[src/rtl/l2_pmem_pkg.sv]
// Shared types and constants for the L2 physical-memory burst responder.
package l2_pmem_pkg;

    typedef enum logic [1:0] {
        IDLE     = 2'd0,
        RD_BURST = 2'd1,
        WR_BURST = 2'd2,
        RESP     = 2'd3
    } pmem_state_t;

    localparam int LINE_OFFSET_BITS = 5;
    localparam int BEAT_OFFSET_BITS = 3;

    typedef logic [255:0] line_t;

endpackage

[src/rtl/l2_line_beat_buffer.sv]
// Line storage for the burst responder: a read line assembled one beat at a
// time and a write line latched whole, with the beat select picking the
// outgoing write slice.
module l2_line_beat_buffer
    import l2_pmem_pkg::*;
#(
    parameter int BEAT_WIDTH = 64,
    parameter int BEATS      = 4,
    localparam int IDX_W     = $clog2(BEATS)
) (
    input  logic                  clk,
    input  logic                  rst_n,
    input  logic                  wr_load_i,
    input  line_t                 wr_line_i,
    input  logic                  rd_beat_we_i,
    input  logic [IDX_W-1:0]      beat_sel_i,
    input  logic [BEAT_WIDTH-1:0] rd_beat_i,
    output line_t                 rd_line_o,
    output logic [BEAT_WIDTH-1:0] wr_slice_o
);

    line_t rd_line_q;
    line_t wr_line_q;

    // Read line only changes on a captured read beat; write line only on a new write.
    always_ff @(posedge clk or negedge rst_n) begin
        if (!rst_n) begin
            rd_line_q <= '0;
            wr_line_q <= '0;
        end else begin
            if (wr_load_i) begin
                wr_line_q <= wr_line_i;
            end
            if (rd_beat_we_i) begin
                rd_line_q[beat_sel_i*BEAT_WIDTH +: BEAT_WIDTH] <= rd_beat_i;
            end
        end
    end

    assign rd_line_o  = rd_line_q;
    assign wr_slice_o = wr_line_q[beat_sel_i*BEAT_WIDTH +: BEAT_WIDTH];

endmodule

[src/rtl/l2_pmem_burst_responder.sv]
// L2 physical-memory port responder: turns one line read/write into a burst
// of narrower beats on the backing-memory interface.
//
// state    | meaning
// ---------+-----------------------------------------------------------
// IDLE     | waiting for a line request; write has priority over read
// RD_BURST | issuing beat reads, capturing each returned beat
// WR_BURST | issuing beat writes from the latched line
// RESP     | one-cycle pmem_resp; requests deliberately not sampled here
module l2_pmem_burst_responder
    import l2_pmem_pkg::*;
#(
    parameter int BEAT_WIDTH = 64,
    parameter int BEATS      = 4,
    parameter int ADDR_WIDTH = 32
) (
    input  logic                  clk,
    input  logic                  rst_n,
    input  logic                  pmem_read,
    input  logic                  pmem_write,
    input  logic [ADDR_WIDTH-1:0] pmem_address,
    input  line_t                 pmem_wdata,
    output line_t                 pmem_rdata,
    output logic                  pmem_resp,
    output logic                  bmem_read,
    output logic                  bmem_write,
    output logic [ADDR_WIDTH-1:0] bmem_address,
    output logic [BEAT_WIDTH-1:0] bmem_wdata,
    input  logic [BEAT_WIDTH-1:0] bmem_rdata,
    input  logic                  bmem_resp
);

    localparam int BEAT_IDX_W = $clog2(BEATS);
    localparam int BASE_W     = ADDR_WIDTH - LINE_OFFSET_BITS;

    pmem_state_t           state_q, state_d;
    logic [BEAT_IDX_W-1:0] beat_q, beat_d;
    logic [BASE_W-1:0]     base_q, base_d;
    logic                  wr_load;
    logic                  rd_beat_we;
    logic                  last_beat;

    // The line offset bits of the request address are meaningless here.
    logic unused_addr_lsbs;
    assign unused_addr_lsbs = ^pmem_address[LINE_OFFSET_BITS-1:0];

    assign last_beat = (beat_q == BEAT_IDX_W'(BEATS - 1));

    // State, beat counter and latched line base.
    always_ff @(posedge clk or negedge rst_n) begin
        if (!rst_n) begin
            state_q <= IDLE;
            beat_q  <= '0;
            base_q  <= '0;
        end else begin
            state_q <= state_d;
            beat_q  <= beat_d;
            base_q  <= base_d;
        end
    end

    // Next-state and request/response generation.
    always_comb begin
        state_d    = state_q;
        beat_d     = beat_q;
        base_d     = base_q;
        wr_load    = 1'b0;
        rd_beat_we = 1'b0;
        bmem_read  = 1'b0;
        bmem_write = 1'b0;
        pmem_resp  = 1'b0;
        case (state_q)
            IDLE: begin
                if (pmem_write) begin
                    base_d  = pmem_address[ADDR_WIDTH-1:LINE_OFFSET_BITS];
                    beat_d  = '0;
                    wr_load = 1'b1;
                    state_d = WR_BURST;
                end else if (pmem_read) begin
                    base_d  = pmem_address[ADDR_WIDTH-1:LINE_OFFSET_BITS];
                    beat_d  = '0;
                    state_d = RD_BURST;
                end
            end
            RD_BURST: begin
                bmem_read = 1'b1;
                if (bmem_resp) begin
                    rd_beat_we = 1'b1;
                    beat_d     = beat_q + 1'b1;
                    if (last_beat) begin
                        state_d = RESP;
                    end
                end
            end
            WR_BURST: begin
                bmem_write = 1'b1;
                if (bmem_resp) begin
                    beat_d = beat_q + 1'b1;
                    if (last_beat) begin
                        state_d = RESP;
                    end
                end
            end
            RESP: begin
                pmem_resp = 1'b1;
                state_d   = IDLE;
            end
            default: state_d = IDLE;
        endcase
    end

    assign bmem_address = {base_q, beat_q, {BEAT_OFFSET_BITS{1'b0}}};

    l2_line_beat_buffer #(
        .BEAT_WIDTH (BEAT_WIDTH),
        .BEATS      (BEATS)
    ) u_line_buf (
        .clk          (clk),
        .rst_n        (rst_n),
        .wr_load_i    (wr_load),
        .wr_line_i    (pmem_wdata),
        .rd_beat_we_i (rd_beat_we),
        .beat_sel_i   (beat_q),
        .rd_beat_i    (bmem_rdata),
        .rd_line_o    (pmem_rdata),
        .wr_slice_o   (bmem_wdata)
    );

endmodule
[config.mk]
export PLATFORM = asap7
export DESIGN_NAME = l2_pmem_burst_responder
export DESIGN_NICKNAME = d
export VERILOG_FILES = /design/src/rtl/l2_pmem_pkg.sv /design/src/rtl/l2_line_beat_buffer.sv /design/src/rtl/l2_pmem_burst_responder.sv
export SDC_FILE = /design/constraint.sdc
export NUM_CORES = 1
export LEC_CHECK = 0
export ABC_AREA = 1
export ABC_CLOCK_PERIOD_IN_PS = 585
export BUFFER_PORTS_ARGS = -buffer_cell BUFx2_ASAP7_75t_R
export CAP_MARGIN = 40
export CORE_MARGIN = 3
export CORE_UTILIZATION = 45
export CORNER = BC
export DETAILED_ROUTE_END_ITERATION = 6
export PLACE_DENSITY = 0.81
export SETUP_SLACK_MARGIN = 50.0
export SLEW_MARGIN = 5
export SYNTH_ARGS = -nofsm -noshare
export SYNTH_HDL_FRONTEND = slang
export SYNTH_SLANG_ARGS = --single-unit
export TNS_END_PERCENT = 5
[constraint.sdc]
# times in ps, capacitances in fF
create_clock -name clk -period 585 [get_ports clk]
set_clock_uncertainty 15 [all_clocks]
set_input_delay 87.75 -clock clk [delete_from_list [all_inputs] [get_ports clk]]
set_output_delay 87.75 -clock clk [all_outputs]
set_load 0.5 [all_outputs]
==> qor.yml, run 1 <==
cts_buffers: 29
worst-path-stages: 5
synthCells: 2702
die_x_um: 36.0
arrival_ps: 355
boundaryPins: 712
maxCapViolCount: 0
grt_usage: 0.109
yosys.area.top_type: "DFFASRHQNx1"
relSlewSlack: 0.132
synth-seq-cells: 543
clk_latency_ps: 80
final_cells: 4375
yosys_warnings: 1
path_cells: "NAND2x2 > BUFx6f > NOR2x1 > OR4x1 > BUFx2"
die_area_mm2: 0.00130
worstSetupStartpointType: "flop"
drtPass1Iterations: 4
routed-wl-m4_mm: 2.46
cts.path.max_buffers: 3
dpl_cell_area_um2: 481
diodes: 0
drt_first_iter_violations: 862
swShare: 0.392
place_congestion: 0.614
nets: 4434
wl_mm: 12.3
cts_setup_buffers: 0
rsz0062_at_grt: "no"
path_clk_slew_ps: 14
wl_m3_mm: 5.19
status: "completed"
cp.required_ps: 482
num_rows: 110
wl_m2_mm: 3.46
path_class: "reg2out"
avgRoutedWirePerCell_um: 2.80
cts_tree: "done"
r2r-end: "u_line_buf.rd_line_o[151]"
p_per_area_mw_per_mm2: 15100
ant_nets: 0
netlist_area_um2: 406
worst-path-max-fanout: 39
grt_pass1_vias: 27000
internal_power_mw: 4.70
tns_ps: 0
hold_class: "in2reg"
comb_power_share: 0.487
synth-seq-area-share: 0.507
post-route-min-period_ps: 458
die_h_um: 36.0
hold_end: "u_line_buf.wr_line_q[32]"
r2r_start: "beat_q[0]"
crit_family: "simple AND/OR/NAND/NOR gates"
worstRegToRegCells: 5
seq_power_share: 0.371
ir_worst_vdd_uv: 4460
cts.sinks: 543
leakagePower_nw: 227
yosys-top-cells-area: "DFFASRHQNx1, NOR2x1, NOR2x2, AOI21x1, AO21x1"
viasPerCell: 6.86
p_switching_mw: 3.02
slowest_stage: "DFFASRHQNx1"
p_clk_frac: 0.142
synth.distinct_cells: 26
grt_first_pass_wirelength_mm: 17.5
postCtsHoldBufs: 210
route.detailed.drc: 0
slowest_delay_ps: 70
htreeDepth: 1
grt_max_degree: 96
finalSetupViolations: 0
vias: 30000
path_buf_inv: 2
synth_area_per_cell_um2: 0.150
hp-start: "pmem_wdata[32]"
r2r_slack_ps: 227
drive_gt1_frac: 0.317
cts_root_buf: "BUFx8"
endpoint_kind: "primary output"
io_buffers: 703
fp.coreArea_um2: 890
design_area_um2: 510
holdPathStages: 2
timing.final.hold_violations: 0
power_mw: 7.72
initial_core_util: 0.456
synth_top_area_frac: 0.507
cts_resized: 0
gr-total-overflow: 0
fillers: 4079
dpl.cell_count: 4105
synthToLayoutAreaGrowth_pct: 25.6
fmax_mhz: 2190
post-route-period-util: 0.782
holdWs_ps: 4.28
drv_slew: 0
hpwl_mm: 9.25
tightest_slew_ps: 278
worst reg2reg max path, delay by kind of cell (launching register included):
kind | cells | stage delay (ps)
buffers and inverters | 2 | 64
AO/OA/AOI/OAI | 1 | 115
flip-flops | 1 | 70
AND/OR/NAND/NOR | 2 | 83
cells in the mapped netlist:
cell and n:
INVx3 2, TIEHIx1 1, BUFx3 14, BUFx2 147, NAND2x2 5, INVx1 293
TIELOx1 1, BUFx6f 1, OAI21x1 6, AND2x2 1, INVx2 2, OR4x1 59
OR3x1 1, NAND2x1 15, AO21x1 284, AND3x4 1, BUFx4f 2, XOR2x2 1
OA22x2 10, BUFx12f 13, AOI21x1 258, NOR2x1 797, AND3x1 1, NOR2x2 242
DFFASRHQNx1 543, AOI211x1 2
flip-flops by register name, summed over array words and instances (netlist names):
signal	count
state_q	2
u_line_buf.wr_line_q	256
u_line_buf.rd_line_o	256
base_q	27
beat_q	2
how the worst max path moves through the flow:
| stage | start | end | slack (ps) |
|---|---|---|---|
| after floorplan | beat_q[1] | bmem_wdata[34] | 311 |
| after global placement | beat_q[0] | bmem_wdata[10] | 218 |
| after detailed placement | beat_q[0] | bmem_wdata[10] | 217 |
| after CTS | beat_q[0] | bmem_wdata[10] | 130 |
| after global routing | beat_q[0] | bmem_wdata[10] | 122 |
| final | beat_q[0] | bmem_wdata[46] | 127 |
stage by stage:
| stage | util | setup WS [ps] |
|---|---|---|
| 2_1_floorplan | - | 311 |
| 3_3_place_gp | 0.538 | 218 |
| 3_5_place_dp | 0.541 | 217 |
| 4_1_cts | 0.572 | 130 |
| 5_1_grt | 0.573 | 122 |
| 6_report | 0.573 | 127 |
kinds of logic after synthesis:
family / count (synthesis) / synth area share
simple gates: 1122 / 0.280
other cells: 2 / 0.000216
xor+xnor: 1 / 0.000395
compound gates: 560 / 0.142
buf+inv: 474 / 0.0710
flops: 543 / 0.507
routing by layer:
layer | share of wire | global-route usage
M2 | 0.28 | 0.215
M3 | 0.42 | 0.193
M4 | 0.20 | 0.0775
M5 | 0.093 | 0.0594
M6 | 0.00024 | 0
M7 | 0 | 0
cells in the final DEF (no fill, tap or decap), types with 31 or more instances in the layout:
cell         synthesis  layout
BUFx2              147     920
NOR2x1             797     797
DFFASRHQNx1        543     543
TIEHIx1              1     543
INVx1              293     290
AO21x1             284     284
AOI21x1            258     258
NOR2x2             242     242
OR4x1               59      59
BUFx16f              0      32
BUFx3               14      31
power groups by stage:
| stage | logic [mW] | clock network (mW) | registers, mW |
|---|---|---|---|
| after floorplan | 2.66 | 0 | 2.84 |
| after global placement | 3.66 | 0 | 2.88 |
| after detailed placement | 3.73 | 0 | 2.89 |
| after CTS | 3.77 | 1.10 | 2.86 |
| after global routing | 3.96 | 1.14 | 2.90 |
| final | 3.76 | 1.09 | 2.87 |
layout make-up:
| type | count | area (um^2) | area share |
|---|---|---|---|
| tie | 546 | 23.9 | 0.0468 |
| sequential | 543 | 206 | 0.404 |
| timing repair buffer | 977 | 74.7 | 0.147 |
| multi-input combinational | 1683 | 171 | 0.336 |
| tap | 276 | 8.05 | 0.0158 |
| clock inverter | 9 | 1.12 | 0.00220 |
| clock buffer | 44 | 11.8 | 0.0231 |
| inverter | 297 | 13.2 | 0.0258 |
(Power assumes the default switching activity.)
==> inputs of run 2 (changes only) <==
- ABC_CLOCK_PERIOD_IN_PS: 585 -> 440
- clock period: 585 -> 440 ps (I/O delays scaled with it)
==> run 2 against run 1 <==
Routed wire length increased by 15%. The flow now finishes with violations (slew limit). Clock power up 28%. Die area did not move. Sequential share of layout area fell by 3.5 points. Global-route usage increased by 1.5 points. Register-to-register slack got worse by 200 ps. Flip-flop and latch count is the same. First-iteration DRC count up 18%. Sequential power is 33% higher. Count of clock-buffer cells in the layout unchanged. Worst setup slack lost 100 ps. Cell count up 15%.
==> qor.yml, run 2 (synthesis gave the netlist of run 1 again) <==
violations: "slew limit"
cp.required_ps: 489  # +7 ps
path_buf_inv: 2  # unchanged
layout_commonest_cell: "BUFx2"
timing.final.hold_violations: 0  # unchanged
tns_ps: 0  # unchanged
fillers: 3477  # -15%
hpwl_mm: 9.36  # +1.2%
m3_usage: 0.243  # +0.0492
m2_usage: 0.239  # +0.0238
grt_max_degree: 134  # +40%
nets: 5095  # +15%
drive_gt1_frac: 0.412  # +0.0948
most-common-layout-cells: "BUFx2, NOR2x1, DFFASRHQNx1, TIEHIx1, INVx1"
preCtsSetupSlack_ps: 103  # -113 ps
drtPass1Iterations: 5  # +1
grt_first_pass_wirelength_mm: 20.1  # +14%
worst-path-max-fanout: 132  # +240%
ant_nets: 0  # unchanged
rsz0062_at_grt: "yes"
crit_family: "simple AND/OR/NAND/NOR gates"
initial_core_util: 0.456  # unchanged
path_cells: "NAND2x2 > NOR2x2 > BUFx24 > NOR2x1 > AO21x1 > BUFx2"
hold_class: "in2reg"
grtUsagem4: 0.0780  # +0.000466
endpoint_kind: "flop"
post-route-min-period_ps: 418
cts_buffers: 30  # +3.4%
synthToLayoutAreaGrowth_pct: 37.7
relSlewSlack: -0.295  # -0.427
drt_first_iter_violations: 1013  # +18%
io_buffers: 703  # unchanged
maxCapViolCount: 0  # unchanged
vias: 34500  # +15%
post-route-period-util: 0.949
gr-total-overflow: 0  # unchanged
viasPerCell: 6.85  # -0.18%
fp.coreArea_um2: 890  # unchanged
leakagePower_nw: 258  # +13%
place_congestion: 0.610  # -0.59%
die_x_um: 36.0  # unchanged
cts_tree: "done"
cts.path.max_buffers: 3  # unchanged
die_h_um: 36.0  # unchanged
path_clk_slew_ps: 16  # +2 ps
diodes: 0  # unchanged
status: "finished, violations left"
cts_root_buf: "BUFx8"
tightest_slew_ps: 415  # +137 ps
slowest_delay_ps: 72  # +2 ps
worstSetupStartpointType: "flop"
fmax_mhz: 2400
setup_slack_ps: 22.5  # -105 ps
htreeDepth: 1  # unchanged
ir_worst_vdd_uv: 6710  # +50%
path_class: "reg2reg"
arrival_ps: 466  # +112 ps
avgRoutedWirePerCell_um: 2.80  # -0.12%
grt_pass1_vias: 31200  # +16%
busiest_layer: "M3"
grt_usage: 0.125  # +0.0154
wl_mm: 14.1  # +15%
p_per_area_mw_per_mm2: 19400  # +28%
die_area_mm2: 0.00130  # unchanged
boundaryPins: 712  # unchanged
cts.sinks: 543  # unchanged
finalSetupViolations: 0  # unchanged
num_rows: 110  # unchanged
clk_latency_ps: 77  # -3 ps
drv_slew: 68  # +68
route.detailed.drc: 0  # unchanged
slowest_stage: "DFFASRHQNx1"
run 2: cell types whose count changed in the layout (fill, tap and decap cells not counted), moves of 3 or more:
cell | previous run | this run
BUFx12 | 7 | 2
BUFx2 | 920 | 1562
BUFx24 | 0 | 3
BUFx3 | 31 | 49
BUFx6f | 20 | 27
BUFx8 | 11 | 5
run 2: report_power, final:
group	switching, mW	internal [mW]	leakage [nW]	total, mW
Combinational	2.99	2.60	183	5.60
Clock	0.695	0.707	11.4	1.40
Sequential	0.609	3.22	63.2	3.83
run 2: layout make-up:
cell class | count | area [um^2] | area share
clock buffers | 44 | 10.9 | 0.0195
clock inverters | 10 | 1.59 | 0.00284
inverters | 297 | 13.2 | 0.0236
multi-input cells | 1683 | 171 | 0.306
flip-flops and latches | 543 | 206 | 0.368
well taps | 276 | 8.05 | 0.0144
tie cells | 546 | 23.9 | 0.0427
repair buffers | 1637 | 124 | 0.222
run 2: through the flow:
stage	total power, mW	instance area, um^2	hold slack, ps	std cells	utilization
after floorplan	7.31	430	31.8	3246	-
after global placement	8.71	481	32.6	4109	0.540
after detailed placement	8.79	482	32.9	4111	0.541
after CTS	10.6	555	-11.1	5001	0.624
after global routing	11.1	559	0.348	5036	0.628
final	10.8	559	3.40	5036	0.628
run 2: worst min-delay path, cell delays in order:
cell and delay [ps]:
BUFx2 10, BUFx2 17, NOR2x1 9, NOR2x1 6
run 2: path summary, 6_finish.rpt:
check                                         start                         to  slack [ps]  cells past startpoint
setup / recovery                         state_q[1]  u_line_buf.wr_line_q[108]          22                      6
hold / removal                        bmem_rdata[4]  u_line_buf.rd_line_o[196]           3                      4
setup reg to reg                         state_q[1]  u_line_buf.wr_line_q[108]          22                      6
hold reg to reg            u_line_buf.rd_line_o[16]   u_line_buf.rd_line_o[16]          33                      3
max in group asynchronous                     rst_n   u_line_buf.wr_line_q[21]         235                      6
min in group asynchronous                     rst_n  u_line_buf.rd_line_o[108]          13                      4
run 2: per-layer routing:
metal,vias to the layer above,routed length (um)
M3,3713,6480
M6,8,13
M1,11900,-
M7,-,13
M4,621,2850
M2,18300,3640
M5,18,1080
run 2: what timing repair did:
action                                  4_1_cts  5_1_grt
pin swaps                                     1        1
endpoints found under the setup margin       49       58
endpoints found under the hold margin       591       67
cloned                                        0        0
resized for setup                             5        1
setup buffers                                 2       16
hold buffers                                834       16
==> inputs of run 3 (changes only) <==
- ABC_CLOCK_PERIOD_IN_PS: 440 -> 370
- CELL_PAD_IN_SITES_DETAIL_PLACEMENT: unset -> 0
- CELL_PAD_IN_SITES_GLOBAL_PLACEMENT: unset -> 1
- CORE_UTILIZATION: 45 -> 40
- PLACE_DENSITY: 0.81 -> 0.9
- clock period: 440 -> 370 ps (I/O delays scaled with it)
==> run 3 against run 2 <==
The flow now finishes without violations. Sequential power is 19% higher. Cell count is 4.1% higher. Flip-flop and latch count stayed put. Combinational power is 27% higher. Global-route usage is 1.2 points lower. Via count is 1.4% higher. Count of clock-buffer cells in the layout is 4 lower. Core utilization is 5.4 points lower. Register-to-register slack better by 47 ps. Clock power is 17% higher. Power is 23% higher. Critical path type is now reg2out. Largest power group unchanged. Highest routed layer is now M6.
==> qor.yml, run 3 (synthesis gave the netlist of run 1 again) <==
p_per_area_mw_per_mm2: 23100  # +19%
die_x_um: 37.9  # +5.1%
grt_first_pass_wirelength_mm: 19.7  # -1.7%
relSlewSlack: 0.336  # +0.632
endpoint_kind: "primary output"
worstRegToRegCells: 11  # +5
cts_tree: "done"
io_buffers: 703  # unchanged
grt_usage: 0.113  # -0.0119
fillers: 4392  # +26%
hold_end: "u_line_buf.wr_line_q[55]"
htreeDepth: 1  # unchanged
vias: 35000  # +1.4%
post-route-min-period_ps: 341
m3_usage: 0.215  # -0.0275
cts.path.max_buffers: 3  # unchanged
maxCapViolCount: 0  # unchanged
path_cells: "BUFx3 > BUFx6f > NAND2x2 > BUFx6f > BUFx6f > NOR2x1 > OR4x1 > BUFx2"
die_h_um: 37.9  # +5.1%
nets: 5287  # +3.8%
grtUsagem4: 0.0777  # -0.000285
synthToLayoutAreaGrowth_pct: 42.1
most-common-layout-cells: "BUFx2, NOR2x1, DFFASRHQNx1, TIEHIx1, INVx1"
regArea_um2: 206  # unchanged
tns_ps: 0  # unchanged
busiest_layer: "M2"
gr-total-overflow: 0  # unchanged
m2_usage: 0.223  # -0.0162
drv_slew: 0  # -100%
drive_gt1_frac: 0.437  # +0.0255
dpl_cell_area_um2: 483  # +0.24%
drtPass1Iterations: 5  # unchanged
preCtsSetupSlack_ps: 68.0  # -35.2 ps
power_mw: 13.3  # +23%
worstSetupStartpointType: "flop"
holdWs_ps: 1.26  # -2.14 ps
hold_class: "in2reg"
drt_first_iter_violations: 801  # -21%
cts_buffers: 29  # -3.3%
hpwl_mm: 9.77  # +4.4%
wl_mm: 14.4  # +2.6%
final_cells: 5244  # +4.1%
diodes: 0  # unchanged
timing.final.hold_violations: 0  # unchanged
rsz0062_at_grt: "yes"
utilization: 0.574  # -0.0542
fp.coreArea_mm2: 0.00100  # +13%
r2r_start: "beat_q[1]"
slowest_delay_ps: 43  # -28 ps
worst-path-max-fanout: 13  # -90%
path_clk_slew_ps: 23  # +8 ps
num_rows: 117  # +6.4%
boundaryPins: 712  # unchanged
multi_input_area_um2: 172  # +0.56%
path_class: "reg2out"
cp.required_ps: 300  # -189 ps
fmax_mhz: 2930
initial_core_util: 0.404  # -0.0520
viasPerCell: 6.67  # -2.6%
dpl.cell_count: 4134  # +0.56%
grt_max_degree: 114  # -15%
clk_latency_ps: 80  # +3 ps
finalSetupViolations: 0  # unchanged
slowest_stage: "DFFASRHQNx1"
setup_slack_ps: 28.9  # +6.46 ps
ant_nets: 0  # unchanged
post-route-period-util: 0.922
place_congestion: 0.590  # -3.2%
cpMostUsedCell: "BUFx6f"
grt_pass1_vias: 30200  # -3.3%
status: "completed"
arrival_ps: 271  # -196 ps
leakagePower_nw: 272  # +5.4%
tightest_slew_ps: 212  # -202 ps
hp-start: "pmem_wdata[55]"
die_area_mm2: 0.00143  # +10%
r2r_slack_ps: 70  # +47 ps
design_area_um2: 577  # +3.1%
route.detailed.drc: 0  # unchanged
cts.sinks: 543  # unchanged
cts_root_buf: "BUFx8"
r2r-end: "u_line_buf.rd_line_o[84]"
layout_commonest_cell: "BUFx2"
holdPathStages: 5  # +1
avgRoutedWirePerCell_um: 2.76  # -1.5%
ir_worst_vdd_uv: 10500  # +57%
[run 3: cell count changes in the layout (fill, tap and decap cells not counted), sizes merged]
cell	before	now
INV	304	306
BUF	1681	1869
NAND2	20	21
[run 3: metal layers]
metal,wire length [um],vias up,part of all wire
M7,0,-,0
M6,18,0,0.0012
M5,930,16,0.064
M1,-,12300,-
M2,3920,18600,0.27
M3,6600,3552,0.46
M4,2980,581,0.21
[run 3: final cells by class]
| type | count | share of cell area |
|---|---|---|
| multi-input combinational | 1684 | 0.299 |
| tie | 546 | 0.0414 |
| clock buffer | 40 | 0.0181 |
| sequential | 543 | 0.357 |
| tap | 293 | 0.0148 |
| timing repair buffer | 1829 | 0.244 |
| clock inverter | 12 | 0.00306 |
| inverter | 297 | 0.0229 |
[run 3: worst max-delay path by stage]
stage	startpoint	end
after floorplan	beat_q[1]	bmem_wdata[34]
after global placement	beat_q[0]	u_line_buf.rd_line_o[20]
after detailed placement	beat_q[0]	u_line_buf.rd_line_o[20]
after CTS	beat_q[1]	bmem_wdata[9]
after global routing	beat_q[1]	bmem_wdata[58]
final	beat_q[1]	bmem_wdata[58]
[run 3: power by group]
| part | internal (mW) | total [mW] | switching (mW) |
|---|---|---|---|
| clock | 0.818 | 1.64 | 0.826 |
| sequential | 3.83 | 4.55 | 0.718 |
| combinational | 3.42 | 7.12 | 3.70 |
[run 3: repair_timing]
action | CTS | global route
endpoints found under the setup margin | 64 | 64
gates resized for setup | 58 | 13
setup buffers | 20 | 2
hold buffers | 845 | 178
hold endpoints to repair | 620 | 271
pin swaps | 8 | 6
gates cloned | 10 | 1
[run 3: worst max-delay path: cells and delay by family, from the launching register on]
kind | cells | cell delay [ps]
buffers and inverters | 5 | 89
flip-flops | 1 | 43
AND/OR/NAND/NOR | 3 | 52
